==> src/rtl/lsu_pkg.sv <==
// lsu_pkg: shared types and helpers for the lsu_rmw load/store unit.
//   - RISC-V funct3 encodings for the supported access sizes
//   - lsu_state_t: control FSM states
//   - is_misaligned / is_illegal: request error classification
package lsu_pkg;

    localparam logic [2:0] F3_B  = 3'b000;
    localparam logic [2:0] F3_H  = 3'b001;
    localparam logic [2:0] F3_W  = 3'b010;
    localparam logic [2:0] F3_BU = 3'b100;
    localparam logic [2:0] F3_HU = 3'b101;

    typedef enum logic [1:0] {
        IDLE,
        RD,
        WR,
        RESP
    } lsu_state_t;

    // Size is carried in funct3[1:0] for both signed and unsigned variants.
    function automatic logic is_misaligned(input logic [2:0] funct3, input logic [1:0] addr_lo);
        case (funct3[1:0])
            2'b01:   return addr_lo[0];
            2'b10:   return addr_lo != 2'b00;
            default: return 1'b0;
        endcase
    endfunction

    function automatic logic is_illegal(input logic we, input logic [2:0] funct3);
        if (we) begin
            return !(funct3 inside {F3_B, F3_H, F3_W});
        end
        return !(funct3 inside {F3_B, F3_H, F3_W, F3_BU, F3_HU});
    endfunction

endpackage

==> src/rtl/lsu_lane.sv <==
// lsu_lane: combinational byte-lane logic for lsu_rmw.
//   word       in   memory word (read data or merge register)
//   addr_lo    in   byte offset within the word
//   funct3     in   access size / signedness
//   wdata      in   right-justified store data
//   load_data  out  lane-selected, sign/zero-extended load value
//   store_word out  word with the addressed lane replaced by wdata
module lsu_lane
    import lsu_pkg::*;
(
    input  logic [31:0] word,
    input  logic [1:0]  addr_lo,
    input  logic [2:0]  funct3,
    input  logic [31:0] wdata,
    output logic [31:0] load_data,
    output logic [31:0] store_word
);

    logic [31:0] shifted;
    logic [7:0]  sel_byte;
    logic [15:0] sel_half;

    always_comb begin
        // Little-endian: offset 0 is bits [7:0].
        shifted  = word >> {addr_lo, 3'b000};
        sel_byte = shifted[7:0];
        sel_half = addr_lo[1] ? word[31:16] : word[15:0];

        case (funct3)
            F3_B:    load_data = {{24{sel_byte[7]}}, sel_byte};
            F3_H:    load_data = {{16{sel_half[15]}}, sel_half};
            F3_BU:   load_data = {24'h000000, sel_byte};
            F3_HU:   load_data = {16'h0000, sel_half};
            default: load_data = word;
        endcase

        store_word = word;
        case (funct3[1:0])
            2'b00: store_word[{addr_lo, 3'b000} +: 8] = wdata[7:0];
            2'b01: begin
                if (addr_lo[1]) begin
                    store_word[31:16] = wdata[15:0];
                end else begin
                    store_word[15:0] = wdata[15:0];
                end
            end
            2'b10:   store_word = wdata;
            default: store_word = word;
        endcase
    end

endmodule

==> src/rtl/lsu_rmw.sv <==
// lsu_rmw: load/store unit in front of a word-wide memory without byte enables.
// Sub-word stores are done as a registered read-modify-write.
//   clk, rst_n                      clock, async active-low reset
//   req_valid/req_ready             request handshake (ready only when idle)
//   req_we, req_funct3              store flag and RISC-V funct3
//   req_addr, req_wdata             byte address, right-justified store data
//   rsp_valid, rsp_rdata, rsp_err   one-cycle completion pulse with load data / error
//   mem_we, mem_addr, mem_wdata     memory write port and shared address
//   mem_rdata                       combinational memory read word
// DATA_W must be 32.
module lsu_rmw
    import lsu_pkg::*;
#(
    parameter int ADDR_W = 32,
    parameter int DATA_W = 32
) (
    input  logic              clk,
    input  logic              rst_n,
    input  logic              req_valid,
    output logic              req_ready,
    input  logic              req_we,
    input  logic [2:0]        req_funct3,
    input  logic [ADDR_W-1:0] req_addr,
    input  logic [DATA_W-1:0] req_wdata,
    output logic              rsp_valid,
    output logic [DATA_W-1:0] rsp_rdata,
    output logic              rsp_err,
    output logic              mem_we,
    output logic [ADDR_W-1:0] mem_addr,
    output logic [DATA_W-1:0] mem_wdata,
    input  logic [DATA_W-1:0] mem_rdata
);

    lsu_state_t        state_q, state_d;
    logic [ADDR_W-1:0] addr_q, addr_d;
    logic [2:0]        funct3_q, funct3_d;
    logic              we_q, we_d;
    logic [DATA_W-1:0] wdata_q, wdata_d;
    logic [DATA_W-1:0] merge_q, merge_d;
    logic [DATA_W-1:0] rsp_rdata_q, rsp_rdata_d;
    logic              rsp_err_q, rsp_err_d;

    logic              idle;
    logic [DATA_W-1:0] lane_word;
    logic [1:0]        lane_addr;
    logic [2:0]        lane_funct3;
    logic [DATA_W-1:0] load_data;
    logic [DATA_W-1:0] store_word;
    logic              req_err;

    assign idle = (state_q == IDLE);

    // In IDLE the lane decodes the live request against the live read word
    // (loads finish on accept); afterwards it works on the latched request
    // and the merge register.
    assign lane_word   = idle ? mem_rdata : merge_q;
    assign lane_addr   = idle ? req_addr[1:0] : addr_q[1:0];
    assign lane_funct3 = idle ? req_funct3 : funct3_q;

    lsu_lane u_lane (
        .word       (lane_word),
        .addr_lo    (lane_addr),
        .funct3     (lane_funct3),
        .wdata      (wdata_q),
        .load_data  (load_data),
        .store_word (store_word)
    );

    assign req_err = is_illegal(req_we, req_funct3) || is_misaligned(req_funct3, req_addr[1:0]);

    always_comb begin
        state_d     = state_q;
        addr_d      = addr_q;
        funct3_d    = funct3_q;
        we_d        = we_q;
        wdata_d     = wdata_q;
        merge_d     = merge_q;
        rsp_rdata_d = rsp_rdata_q;
        rsp_err_d   = rsp_err_q;

        unique case (state_q)
            IDLE: begin
                if (req_valid) begin
                    addr_d   = req_addr;
                    funct3_d = req_funct3;
                    we_d     = req_we;
                    wdata_d  = req_wdata;
                    if (req_err) begin
                        rsp_err_d   = 1'b1;
                        rsp_rdata_d = '0;
                        state_d     = RESP;
                    end else if (!req_we) begin
                        rsp_err_d   = 1'b0;
                        rsp_rdata_d = load_data;
                        state_d     = RESP;
                    end else begin
                        rsp_err_d   = 1'b0;
                        rsp_rdata_d = '0;
                        // Full words need no merge, so skip the read.
                        state_d     = (req_funct3 == F3_W) ? WR : RD;
                    end
                end
            end
            RD: begin
                merge_d = mem_rdata;
                state_d = WR;
            end
            WR:   state_d = RESP;
            RESP: state_d = IDLE;
            default: state_d = IDLE;
        endcase
    end

    always_ff @(posedge clk or negedge rst_n) begin
        if (!rst_n) begin
            state_q     <= IDLE;
            addr_q      <= '0;
            funct3_q    <= '0;
            we_q        <= 1'b0;
            wdata_q     <= '0;
            merge_q     <= '0;
            rsp_rdata_q <= '0;
            rsp_err_q   <= 1'b0;
        end else begin
            state_q     <= state_d;
            addr_q      <= addr_d;
            funct3_q    <= funct3_d;
            we_q        <= we_d;
            wdata_q     <= wdata_d;
            merge_q     <= merge_d;
            rsp_rdata_q <= rsp_rdata_d;
            rsp_err_q   <= rsp_err_d;
        end
    end

    // Decoded straight from the state flop so an async reset drops the write at once.
    assign mem_we    = (state_q == WR) && we_q;
    assign mem_addr  = idle ? req_addr : addr_q;
    assign mem_wdata = (state_q == WR) ? store_word : merge_q;

    assign req_ready = idle;
    assign rsp_valid = (state_q == RESP);
    assign rsp_rdata = rsp_rdata_q;
    assign rsp_err   = rsp_err_q;

endmodule

==> config.mk <==
export PLATFORM = ihp-sg13g2
export DESIGN_NAME = lsu_rmw
export DESIGN_NICKNAME = d
export VERILOG_FILES = /design/src/rtl/lsu_pkg.sv /design/src/rtl/lsu_lane.sv /design/src/rtl/lsu_rmw.sv
export SDC_FILE = /design/constraint.sdc
export NUM_CORES = 1
export LEC_CHECK = 0
export ABC_AREA = 1
export ABC_CLOCK_PERIOD_IN_PS = 2300
export BUFFER_PORTS_ARGS = -buffer_cell sg13g2_buf_4
export CAP_MARGIN = 10
export CELL_PAD_IN_SITES_DETAIL_PLACEMENT = 0
export CELL_PAD_IN_SITES_GLOBAL_PLACEMENT = 1
export CORE_UTILIZATION = 42
export DETAILED_ROUTE_END_ITERATION = 16
export GPL_TIMING_DRIVEN = 0
export HOLD_SLACK_MARGIN = 0.03
export PLACE_DENSITY = 0.88
export SLEW_MARGIN = 10
export SYNTH_ARGS = -nofsm -noshare
export SYNTH_HDL_FRONTEND = slang
export SYNTH_HIERARCHICAL = 1
export SYNTH_SLANG_ARGS = --single-unit
==> constraint.sdc <==
create_clock -name clk -period 2.3 [get_ports clk]
set_clock_uncertainty 0.2 [all_clocks]
set_input_delay 0.23 -clock clk [delete_from_list [all_inputs] [get_ports clk]]
set_output_delay 0.23 -clock clk [all_outputs]
set_load 0.01 [all_outputs]
==> summary.txt, run 1 <==
Outcome
  • Status: finished, violations left
  • Failing checks: max-fanout violations, negative setup slack

Timing
  • Final setup viols: 32
  • Worst Max-Slew Pin Slew: 368 ps
  • Max Clk Rate: 393 MHz
  • Crit path time final: 2550 ps
  • Relative slew slack: 0.853
  • Worst hold margin: 85.1 ps
  • Endpoints failing hold: 0
  • Max-fanout violation count: 1
  • RSZ-0062 raised after global routing: true
  • Tcrit/Tclk final: 1.11
  • Final WS setup: -245 ps
  • Pins over their slew limit: 0

Finish
  • Final #Nets: 1564
  • Commonest non-fill, non-tap cells in the layout: nand2_1, buf_4, buf_1
  • Commonest non-fill, non-tap cell in the layout: nand2_1
  • Layout area overhead: 61.5%
  • Antenna Diode Count: 0
  • FILL cells: 1449
  • Share of layout cells above drive strength 1: 0.262

Worst setup path
  • Top cell by count, worst path: buf_16
  • Largest stage delay on the critical path: 180 ps
  • Critical path's slowest cell: dfrbpq_2
  • CP top delay family: buffers and inverters
  • Max FO, Critical Path: 4
  • WP depth: 17
  • Critical Path AT: 2120 ps
  • Critical-path cell list: nor2_2 > buf_16 > buf_16 > buf_16 > buf_16 > buf_8 > a21oi_2 > buf_2 > buf_2 > nor2_2 > nand2_2 > nand2_2 > a21oi_2 > buf_1 > o21ai_1 > mux2_1 > buf_4
  • Worst path buffer plus inverter count: 9
  • Crit Path Class: flop to output port
  • CP required: 1870 ps
  • Worst Setup End Kind: output port
  • Worst reg2reg path depth: 23
  • Worst Setup Start Kind: flop

Floorplanning
  • Initial Util: 0.430
  • IO Count: 203
  • Die H: 217 um
  • Rows: 47
  • Horiz. Die Dim: 217 um
  • Tap Cells: 0
  • Die area: 47000 um^2
  • Core area: 32200 um^2

Global route
  • Initial antenna violation count: 0
  • First-pass GRT wire length: 67500 um
  • Vias in the first global route: 9113
  • Gr ovfl total: 0
  • GRT Resource Usage Total: 0.126
  • Largest net degree at the start of global routing: 17

Placed design
  • HPWL after DPL: 32700 um
  • Placer congestion estimate: 0.567
  • Port Buf Inserts: 202

Detailed routing
  • Post-route DRC: 0
  • DRT iter0 DRCs: 705
  • Final wirelength: 45600 um
  • DRT antenna net count: 0
  • Vias: 8907
  • Vias per cell: 6.08
  • Routed len/inst: 31.1 um
  • DRT Pass-1 Iters: 4

Logic synthesis
  • Count of different cell masters after synthesis: 22
  • Synth Net Count: 1060
  • Post-Syn Area: 13900 um^2
  • Register bit total from synthesis: 135
  • Post-synthesis sequential area ratio: 0.477
  • Synth warn: 4
  • Syn_area_per_cell: 14.5 um^2
  • Cells after Synth: 957

Clock tree
  • CTS tree: done
  • Clock Sinks: 135
  • Deepest clock path buffer count: 3
  • Reg clk slew, reported paths: 20 ps
  • Clk Tree Root Cell: buf_8
  • Htree depth: 5
  • Inserted Clock Buffers: 49
  • Worst-skew pair later-pin latency: 380 ps

Power and ir drop
  • Final Power: 0.0170 W
  • Worst VDD drop: 0.0220 V
  • Pwr Density: 760 nW/um^2
  • Static Leak: 860 nW

Min path
  • Hold Path Class: input pin to flop
  • Worst Hold Depth: 6

Flow run
  • Maxcap violations: 0
==> worst reg2reg max path, stage delays in order, from the launching register on <==
cell	delay (ps)
dfrbpq_2	180
nor2_2	120
buf_16	110
buf_16	70
buf_16	60
buf_16	60
nor2_2	30
a21oi_2	100
buf_8	110
buf_8	70
buf_16	60
buf_16	60
buf_16	60
inv_8	20
nand2_2	30
nand3_1	110
nand2_2	60
nand3_1	100
buf_2	140
buf_8	90
buf_16	70
nand3_1	60
nand3_1	100
nand2_1	50
==> stage by stage <==
stage | cell area [um^2] | TNS (ps) | worst slack [ps] | instances | util
global placement | 16800 | -13290 | -431 | 1159 | 0.521
global route | 22400 | -11040 | -367 | 1466 | 0.695
finish | 22400 | -6290 | -245 | 1466 | 0.695
detailed placement | 17400 | -54190 | -1090 | 1241 | 0.540
floorplan | 13900 | 0 | 249 | 957 | -
CTS | 21800 | -7930 | -310 | 1458 | 0.677
==> logic make-up after synthesis <==
logic type | Yosys count | share of synthesized area
compound gates | 191 | 0.130
buf+inv | 166 | 0.0789
flops | 135 | 0.477
mux | 72 | 0.0942
simple gates | 393 | 0.221
==> sequential cells by signal (all words and copies together), names as in the netlist <==
name,count
wdata_q,32
we_q,1
merge_q,32
addr_q,32
rsp_rdata,32
rsp_err,1
state_q,2
funct3_q,3
==> power breakdown <==
group	switching (W)	internal, W
Clock	0.000906	0.00207
Combinational	0.00423	0.00457
Sequential	0.000550	0.00470
Total	0.00568	0.0113
==> final cells by class <==
class,count,area (um^2),share of cell area
timing repair buffer,460,6640,0.296
sequential,135,6620,0.295
multi-input combinational,656,6300,0.281
clock buffer,49,1500,0.0671
buffer,59,728,0.0325
inverter,100,577,0.0257
clock inverter,7,38.1,0.00170
==> layer usage <==
metal	global-route usage	part of all wire	wire length (um)
Metal5	0	0.0031	140
Metal4	0.0104	0.067	3050
Metal3	0.202	0.45	20500
Metal2	0.306	0.48	21900
==> path summary, 6_finish.rpt <==
kind,start,endpoint,slack (ps)
max,state_q[1],mem_wdata[23],-250
min,req_funct3[1],state_q[1],90
max reg2reg,state_q[1],rsp_rdata[15],40
min reg2reg,rsp_rdata[21],rsp_rdata[21],90
max in group asynchronous,rst_n,merge_q[9],1040
min in group asynchronous,rst_n,we_q,190
==> what timing repair did <==
item,CTS,global route
hold endpoints to repair,110,0
pin swaps,24,41
resized for setup,120,82
hold buffers,103,0
setup endpoints to repair,82,65
setup buffers,72,26
==> Yosys cell counts <==
cell / count / area, um^2
nand2_1: 216 / 1570
a22oi_1: 33 / 358
nor2b_1: 6 / 54.4
buf_4: 2 / 29.0
nand4_1: 4 / 43.5
inv_2: 1 / 7.26
buf_1: 42 / 305
o21ai_1: 87 / 789
buf_2: 21 / 191
and2_1: 1 / 9.07
dfrbpq_1: 135 / 6610
a21oi_2: 1 / 14.5
nor3_1: 2 / 18.1
nand2_2: 4 / 43.5
nand3_1: 74 / 671
mux2_1: 72 / 1310
nor2_1: 76 / 552
nor2_2: 7 / 76.2
inv_1: 99 / 539
nand2b_1: 3 / 27.2
a21oi_1: 70 / 635
buf_8: 1 / 23.6
Power figures use the tool's default switching activity.
==> run 2, diff against run 1 <==
--- a/config.mk
+++ b/config.mk
@@ -6,16 +6,16 @@
 export NUM_CORES = 1
 export LEC_CHECK = 0
 export ABC_AREA = 1
-export ABC_CLOCK_PERIOD_IN_PS = 2300
+export ABC_CLOCK_PERIOD_IN_PS = 2950
 export BUFFER_PORTS_ARGS = -buffer_cell sg13g2_buf_4
 export CAP_MARGIN = 10
 export CELL_PAD_IN_SITES_DETAIL_PLACEMENT = 0
 export CELL_PAD_IN_SITES_GLOBAL_PLACEMENT = 1
-export CORE_UTILIZATION = 42
+export CORE_UTILIZATION = 45
 export DETAILED_ROUTE_END_ITERATION = 16
 export GPL_TIMING_DRIVEN = 0
 export HOLD_SLACK_MARGIN = 0.03
-export PLACE_DENSITY = 0.88
+export PLACE_DENSITY = 0.93
 export SLEW_MARGIN = 10
 export SYNTH_ARGS = -nofsm -noshare
 export SYNTH_HDL_FRONTEND = slang
==> constraint.sdc (replaced) <==
create_clock -name clk -period 2.95 [get_ports clk]
set_clock_uncertainty 0.2 [all_clocks]
set_input_delay 0.295 -clock clk [delete_from_list [all_inputs] [get_ports clk]]
set_output_delay 0.295 -clock clk [all_outputs]
set_load 0.01 [all_outputs]
==> summary.txt, run 2 (same netlist as run 1, synthesis figures left out) <==
Outcome
  • Status: finished, violations left (unchanged)
  • Failing checks: max-fanout violations (was max-fanout violations, negative setup slack)

Timing
  • Worst Max-Slew Pin Slew: 373 ps (was 368 ps)
  • Tcrit/Tclk final: 0.961
  • Relative slew slack: 0.851 (was 0.853)
  • Max-fanout violation count: 1 (unchanged)
  • Pins over their slew limit: 0 (unchanged)
  • Crit path time final: 2840 ps
  • Max Clk Rate: 353 MHz
  • Endpoints failing hold: 0 (unchanged)
  • Setup TNS: 0 ps (was -6290 ps)
  • Worst hold margin: 90.5 ps (was 85.1 ps)
  • Final setup viols: 0 (was 32)
  • RSZ-0062 raised after global routing: true (unchanged)

Detailed routing
  • Vias: 8595 (was 8907)
  • DRT antenna net count: 0 (unchanged)
  • Metal3 wire length: 19200 um (was 20500 um)
  • Post-route DRC: 0 (unchanged)
  • DRT iter0 DRCs: 665 (was 705)
  • Final wirelength: 43400 um (was 45600 um)
  • Vias per cell: 6.09 (was 6.08)
  • Metal4 wire length: 3000 um (was 3050 um)
  • DRT Pass-1 Iters: 7 (was 4)
  • Routed len/inst: 30.7 um (was 31.1 um)
  • Metal2 Wirelength: 21100 um (was 21900 um)

Floorplanning
  • Horiz. Die Dim: 211 um (was 217 um)
  • Die area: 44300 um^2 (was 47000 um^2)
  • Core area: 30500 um^2 (was 32200 um^2)
  • Die H: 211 um (was 217 um)
  • IO Count: 203 (unchanged)
  • Tap Cells: 0 (unchanged)
  • Rows: 46 (was 47)
  • Initial Util: 0.455 (was 0.430)

Finish
  • Register area: 6610 um^2 (was 6620 um^2)
  • Commonest non-fill, non-tap cells in the layout: nand2_1, buf_4, dfrbpq_1 (was nand2_1, buf_4, buf_1)
  • Design area: 20900 um^2 (was 22400 um^2)
  • Antenna Diode Count: 0 (unchanged)
  • Commonest non-fill, non-tap cell in the layout: nand2_1 (unchanged)
  • Area of the multi-input gates: 6200 um^2 (was 6300 um^2)
  • FILL cells: 1435 (was 1449)
  • Share of layout cells above drive strength 1: 0.220 (was 0.262)
  • Layout area overhead: 50.8% (was 61.5%)
  • Final #Nets: 1510 (was 1564)
  • Final core utilization: 0.687 (was 0.695)

Worst setup path
  • Worst reg2reg path depth: 21 (was 23)
  • Reg-to-Reg End: rsp_rdata[26] (was rsp_rdata[15])
  • Crit Path Class: flop to output port (unchanged)
  • CP required: 2460 ps (was 1870 ps)
  • Critical Path AT: 2340 ps (was 2120 ps)
  • R2R Path Start: state_q[1] (unchanged)
  • Worst Setup Start Kind: flop (unchanged)
  • Reg-to-reg slack, setup: 390 ps (was 40 ps)
  • Max FO, Critical Path: 8 (was 4)
  • Worst Setup End Kind: output port (unchanged)

Clock tree
  • Clock Sinks: 135 (unchanged)
  • Deepest clock path buffer count: 3 (unchanged)
  • Htree depth: 5 (unchanged)
  • Reg clk slew, reported paths: 20 ps (about the same)
  • Clk Tree Root Cell: buf_8 (unchanged)
  • Inserted Clock Buffers: 49 (unchanged)
  • CTS tree: done (unchanged)
  • Worst-skew pair later-pin latency: 390 ps (was 380 ps)

Min path
  • Hold path start: addr_q[12] (was req_funct3[1])
  • End of the worst hold path: addr_q[12] (was state_q[1])
  • Worst Hold Depth: 2 (was 6)
  • Hold Path Class: flop to flop (was input pin to flop)

Power and ir drop
  • Worst VDD drop: 0.0127 V (was 0.0220 V)
  • Comb pwr share: 0.467 (was 0.517)
  • Pwr Density: 573 nW/um^2 (was 760 nW/um^2)
  • Sw frac: 0.339 (was 0.334)
  • Static Leak: 798 nW (was 860 nW)
  • Int Power: 0.00792 W (was 0.0113 W)
  • Clk pwr share: 0.192 (was 0.175)
  • Sequential power share: 0.341 (was 0.308)
  • Sw power: 0.00406 W (was 0.00568 W)

Global route
  • Gr ovfl total: 0 (unchanged)
  • Largest net degree at the start of global routing: 17 (unchanged)
  • GRT Resource Usage Total: 0.130 (was 0.126)
  • First-pass GRT wire length: 64800 um (was 67500 um)
  • Vias in the first global route: 8664 (was 9113)
  • Initial antenna violation count: 0 (unchanged)

Flow run
  • Maxcap violations: 0 (unchanged)

Placed design
  • Placer congestion estimate: 0.563 (was 0.567)
  • HPWL after DPL: 32500 um (was 32700 um)
  • Area post-placement: 17400 um^2 (unchanged)
  • Port Buf Inserts: 202 (unchanged)
## run 2: stage by stage
stage | power [W] | std cells | setup WS [ps]
5_1_grt | 0.0126 | 1412 | -35.0
4_1_cts | 0.0117 | 1402 | 14.8
3_3_place_gp | 0.00897 | 1159 | 152
6_report | 0.0120 | 1412 | 114
3_5_place_dp | 0.00922 | 1241 | -477
2_1_floorplan | 0.00676 | 957 | 834
## run 2: final cells by class
| class | instances | share of cell area |
|---|---|---|
| buffer | 64 | 0.0279 |
| multi-input combinational | 656 | 0.296 |
| timing repair buffer | 401 | 0.260 |
| clock buffer | 49 | 0.0719 |
| sequential | 135 | 0.316 |
| clock inverter | 7 | 0.00182 |
| inverter | 100 | 0.0261 |
## run 2: worst max-delay path by stage
| stage | startpoint | end | cells past startpoint |
|---|---|---|---|
| 2_1_floorplan | state_q[0] | mem_wdata[7] | 13 |
| 3_3_place_gp | state_q[0] | mem_wdata[28] | 15 |
| 3_5_place_dp | state_q[0] | mem_wdata[15] | 20 |
| 4_1_cts | state_q[0] | mem_wdata[24] | 19 |
| 5_1_grt | state_q[0] | mem_wdata[0] | 19 |
| 6_report | state_q[1] | mem_wdata[22] | 16 |
## run 2: layer usage
layer | up-vias | global-route usage | share of wire
Metal1 | 4163 | - | -
Metal2 | 4004 | 0.325 | 0.49
Metal3 | 412 | 0.201 | 0.44
Metal4 | 16 | 0.00759 | 0.069
Metal5 | - | 0 | 0.0023
## run 2: repair_timing
action	in CTS	in global routing
gates resized for setup	27	14
setup endpoints to repair	53	31
setup buffers	5	10
pin swaps	4	6
endpoints found under the hold margin	104	0
hold buffers	102	0
## run 2: power groups by stage
| stage | combinational [W] | clock (W) | sequential [W] |
|---|---|---|---|
| final | 0.00559 | 0.00231 | 0.00409 |
| after global routing | 0.00602 | 0.00241 | 0.00415 |
| after CTS | 0.00534 | 0.00230 | 0.00408 |
| after floorplan | 0.00281 | 0 | 0.00396 |
| after global placement | 0.00490 | 0 | 0.00407 |
| after detailed placement | 0.00513 | 0 | 0.00408 |
## run 2: critical path, cell delays in order, from the launching register on
cell and delay (ps):
dfrbpq_1 240, nor2_2 60, buf_4 80, buf_8 90, buf_8 80, buf_8 90
buf_8 80, buf_8 90, a21oi_2 130, inv_2 90, nor2_2 160, buf_1 170
buf_2 160, a22oi_1 120, o21ai_1 80, mux2_1 150, buf_4 100
==> run 3, diff against run 2 <==
--- a/config.mk
+++ b/config.mk
@@ -11,11 +11,11 @@
 export CAP_MARGIN = 10
 export CELL_PAD_IN_SITES_DETAIL_PLACEMENT = 0
 export CELL_PAD_IN_SITES_GLOBAL_PLACEMENT = 1
-export CORE_UTILIZATION = 45
+export CORE_UTILIZATION = 33
 export DETAILED_ROUTE_END_ITERATION = 16
 export GPL_TIMING_DRIVEN = 0
 export HOLD_SLACK_MARGIN = 0.03
-export PLACE_DENSITY = 0.93
+export PLACE_DENSITY = 0.73
 export SLEW_MARGIN = 10
 export SYNTH_ARGS = -nofsm -noshare
 export SYNTH_HDL_FRONTEND = slang
==> summary.txt, run 3 (same netlist as run 1, synthesis figures left out) <==
Placed design
  • Placer congestion estimate: 0.583 (was 0.563)
  • Port Buf Inserts: 202 (unchanged)
  • Inst Count DP: 1241 (unchanged)
  • HPWL after DPL: 35100 um (was 32500 um)

Timing
  • Relative slew slack: 0.864 (was 0.851)
  • Tcrit/Tclk final: 0.960 (was 0.961)
  • Final setup viols: 0 (unchanged)
  • Worst Max-Slew Pin Slew: 341 ps (was 373 ps)
  • Endpoints failing hold: 0 (unchanged)
  • Crit path time final: 2830 ps (was 2840 ps)
  • Pins over their slew limit: 0 (unchanged)
  • Max Clk Rate: 353 MHz (about the same)
  • Max-fanout violation count: 1 (unchanged)

Finish
  • Layout area overhead: 50.8% (about the same)
  • Share of layout cells above drive strength 1: 0.222 (was 0.220)
  • Non-filler cells, final: 1413 (was 1412)
  • Final #Nets: 1511 (was 1510)
  • Antenna Diode Count: 0 (unchanged)
  • Final core utilization: 0.511 (was 0.687)
  • Commonest non-fill, non-tap cells in the layout: nand2_1, buf_4, dfrbpq_1 (unchanged)
  • Commonest non-fill, non-tap cell in the layout: nand2_1 (unchanged)

Min path
  • Hold Path Class: input pin to flop (was flop to flop)

Global route
  • First-pass GRT wire length: 66600 um (was 64800 um)
  • Initial antenna violation count: 0 (unchanged)
  • Gr ovfl total: 0 (unchanged)
  • GRT Resource Usage Total: 0.104 (was 0.130)
  • Vias in the first global route: 8774 (was 8664)
  • Largest net degree at the start of global routing: 17 (unchanged)

Worst setup path
  • WP depth: 19 (was 16)
  • Worst path buffer plus inverter count: 12 (was 10)
  • Max FO, Critical Path: 8 (unchanged)
  • CP top delay family: buffers and inverters (unchanged)
  • Critical path endpoint: mem_wdata[9] (was mem_wdata[22])
  • Reg-to-reg slack, setup: 440 ps (was 390 ps)
  • Critical-path cell list: buf_4 > nor2_2 > buf_4 > buf_8 > buf_8 > buf_8 > buf_8 > buf_8 > a21oi_2 > buf_8 > nor2_2 > buf_2 > buf_1 > nand2_1 > nand3_1 > buf_4 > o21ai_1 > mux2_1 > buf_4 (was nor2_2 > buf_4 > buf_8 > buf_8 > buf_8 > buf_8 > buf_8 > a21oi_2 > inv_2 > nor2_2 > buf_1 > buf_2 > a22oi_1 > o21ai_1 > mux2_1 > buf_4)
  • Crit Path Class: flop to output port (unchanged)
  • Worst Setup Start Kind: flop (unchanged)
  • Largest stage delay on the critical path: 170 ps (was 240 ps)
  • Crit. Startpoint: state_q[0] (was state_q[1])
  • Critical path's slowest cell: dfrbpq_1 (unchanged)
  • Worst reg2reg path depth: 21 (unchanged)
  • Top cell by count, worst path: buf_8 (unchanged)
  • R2R Path Start: state_q[0] (was state_q[1])
  • Worst Setup End Kind: output port (unchanged)
  • Reg-to-Reg End: rsp_rdata[26] (unchanged)
  • Critical Path AT: 2340 ps (about the same)
  • CP required: 2460 ps (about the same)

Detailed routing
  • Vias: 8314 (was 8595)
  • DRT antenna net count: 0 (unchanged)
  • Final wirelength: 45200 um (was 43400 um)
  • Vias per cell: 5.88 (was 6.09)
  • Routed len/inst: 32.0 um (was 30.7 um)
  • DRT Pass-1 Iters: 4 (was 7)
  • DRT iter0 DRCs: 520 (was 665)
  • Post-route DRC: 0 (unchanged)

Floorplanning
  • Horiz. Die Dim: 240 um (was 211 um)
  • Die area: 57600 um^2 (was 44300 um^2)
  • Core area: 41000 um^2 (was 30500 um^2)
  • Die H: 240 um (was 211 um)
  • Initial Util: 0.339 (was 0.455)
  • IO Count: 203 (unchanged)
  • Rows: 53 (was 46)
  • Tap Cells: 0 (unchanged)

Outcome
  • Failing checks: max-fanout violations (unchanged)
  • Status: finished, violations left (unchanged)

Clock tree
  • Clock Sinks: 135 (unchanged)
  • Reg clk slew, reported paths: 20 ps (about the same)
  • Clk Tree Root Cell: buf_8 (unchanged)
  • Worst-skew pair later-pin latency: 380 ps (was 390 ps)
  • Htree depth: 5 (unchanged)
  • CTS tree: done (unchanged)
  • Inserted Clock Buffers: 49 (unchanged)
  • Deepest clock path buffer count: 3 (unchanged)

Power and ir drop
  • Static Leak: 1430 nW (was 798 nW)
  • Pwr Density: 574 nW/um^2 (was 573 nW/um^2)
  • Worst VDD drop: 0.0111 V (was 0.0127 V)

Flow run
  • Maxcap violations: 0 (unchanged)
## run 3: cell count changes in the layout (fill, tap and decap cells not counted), sizes merged
cell / change
buf: +2
dlygate4sd3: -1
## run 3: worst min-delay path by stage
stage,end,from,depth (start not counted)
2_1_floorplan,addr_q[0],addr_q[0],2
3_3_place_gp,addr_q[4],addr_q[4],2
3_5_place_dp,addr_q[5],addr_q[5],2
4_1_cts,state_q[0],req_valid,4
5_1_grt,state_q[0],req_valid,4
6_report,state_q[0],req_valid,4
## run 3: tightest hold or removal path, delay by kind of cell
kind | cells | cell delay [ps]
buffers and inverters | 1 | 70
AND/OR/NAND/NOR | 3 | 180
## run 3: what timing repair did
item                                    in CTS  in global routing
endpoints found under the hold margin      103                  0
endpoints found under the setup margin      63                 32
pin swaps                                    6                  6
gates cloned                                 0                  0
setup buffers                               11                  6
hold buffers                               101                  0
resized for setup                           32                 11
## run 3: report_power, final
part           internal [W]  switching, W
registers           0.00366      0.000414
clock network       0.00161      0.000698
logic               0.00264       0.00299
total               0.00791       0.00410
## run 3: through the flow
stage	worst slack [ps]	hold WS (ps)	total power [W]	instance area [um^2]	setup TNS [ps]
floorplan	834	68.8	0.00676	13900	0
global placement	49.6	78.3	0.00914	16800	0
detailed placement	-638	82.7	0.00935	17400	-21660
CTS	2.53	32.4	0.0120	20800	0
global route	-5.97	66.4	0.0127	20900	-5.97
finish	118	52.3	0.0120	20900	0
## run 3: layer usage
metal	wire length, um	global-route usage
Metal2	21600	0.242
Metal4	1860	0.00349
Metal5	31	0
Metal3	21700	0.176
## run 3: area by class of cell
| class | instances | area (um^2) |
|---|---|---|
| plain buffers | 64 | 559 |
| clock buffers | 49 | 1500 |
| inverters | 100 | 550 |
| multi-input cells | 656 | 6210 |
| repair buffers | 402 | 5450 |
| flip-flops and latches | 135 | 6610 |
| clock inverters | 7 | 38.1 |
| fillers | 2389 | 20000 |
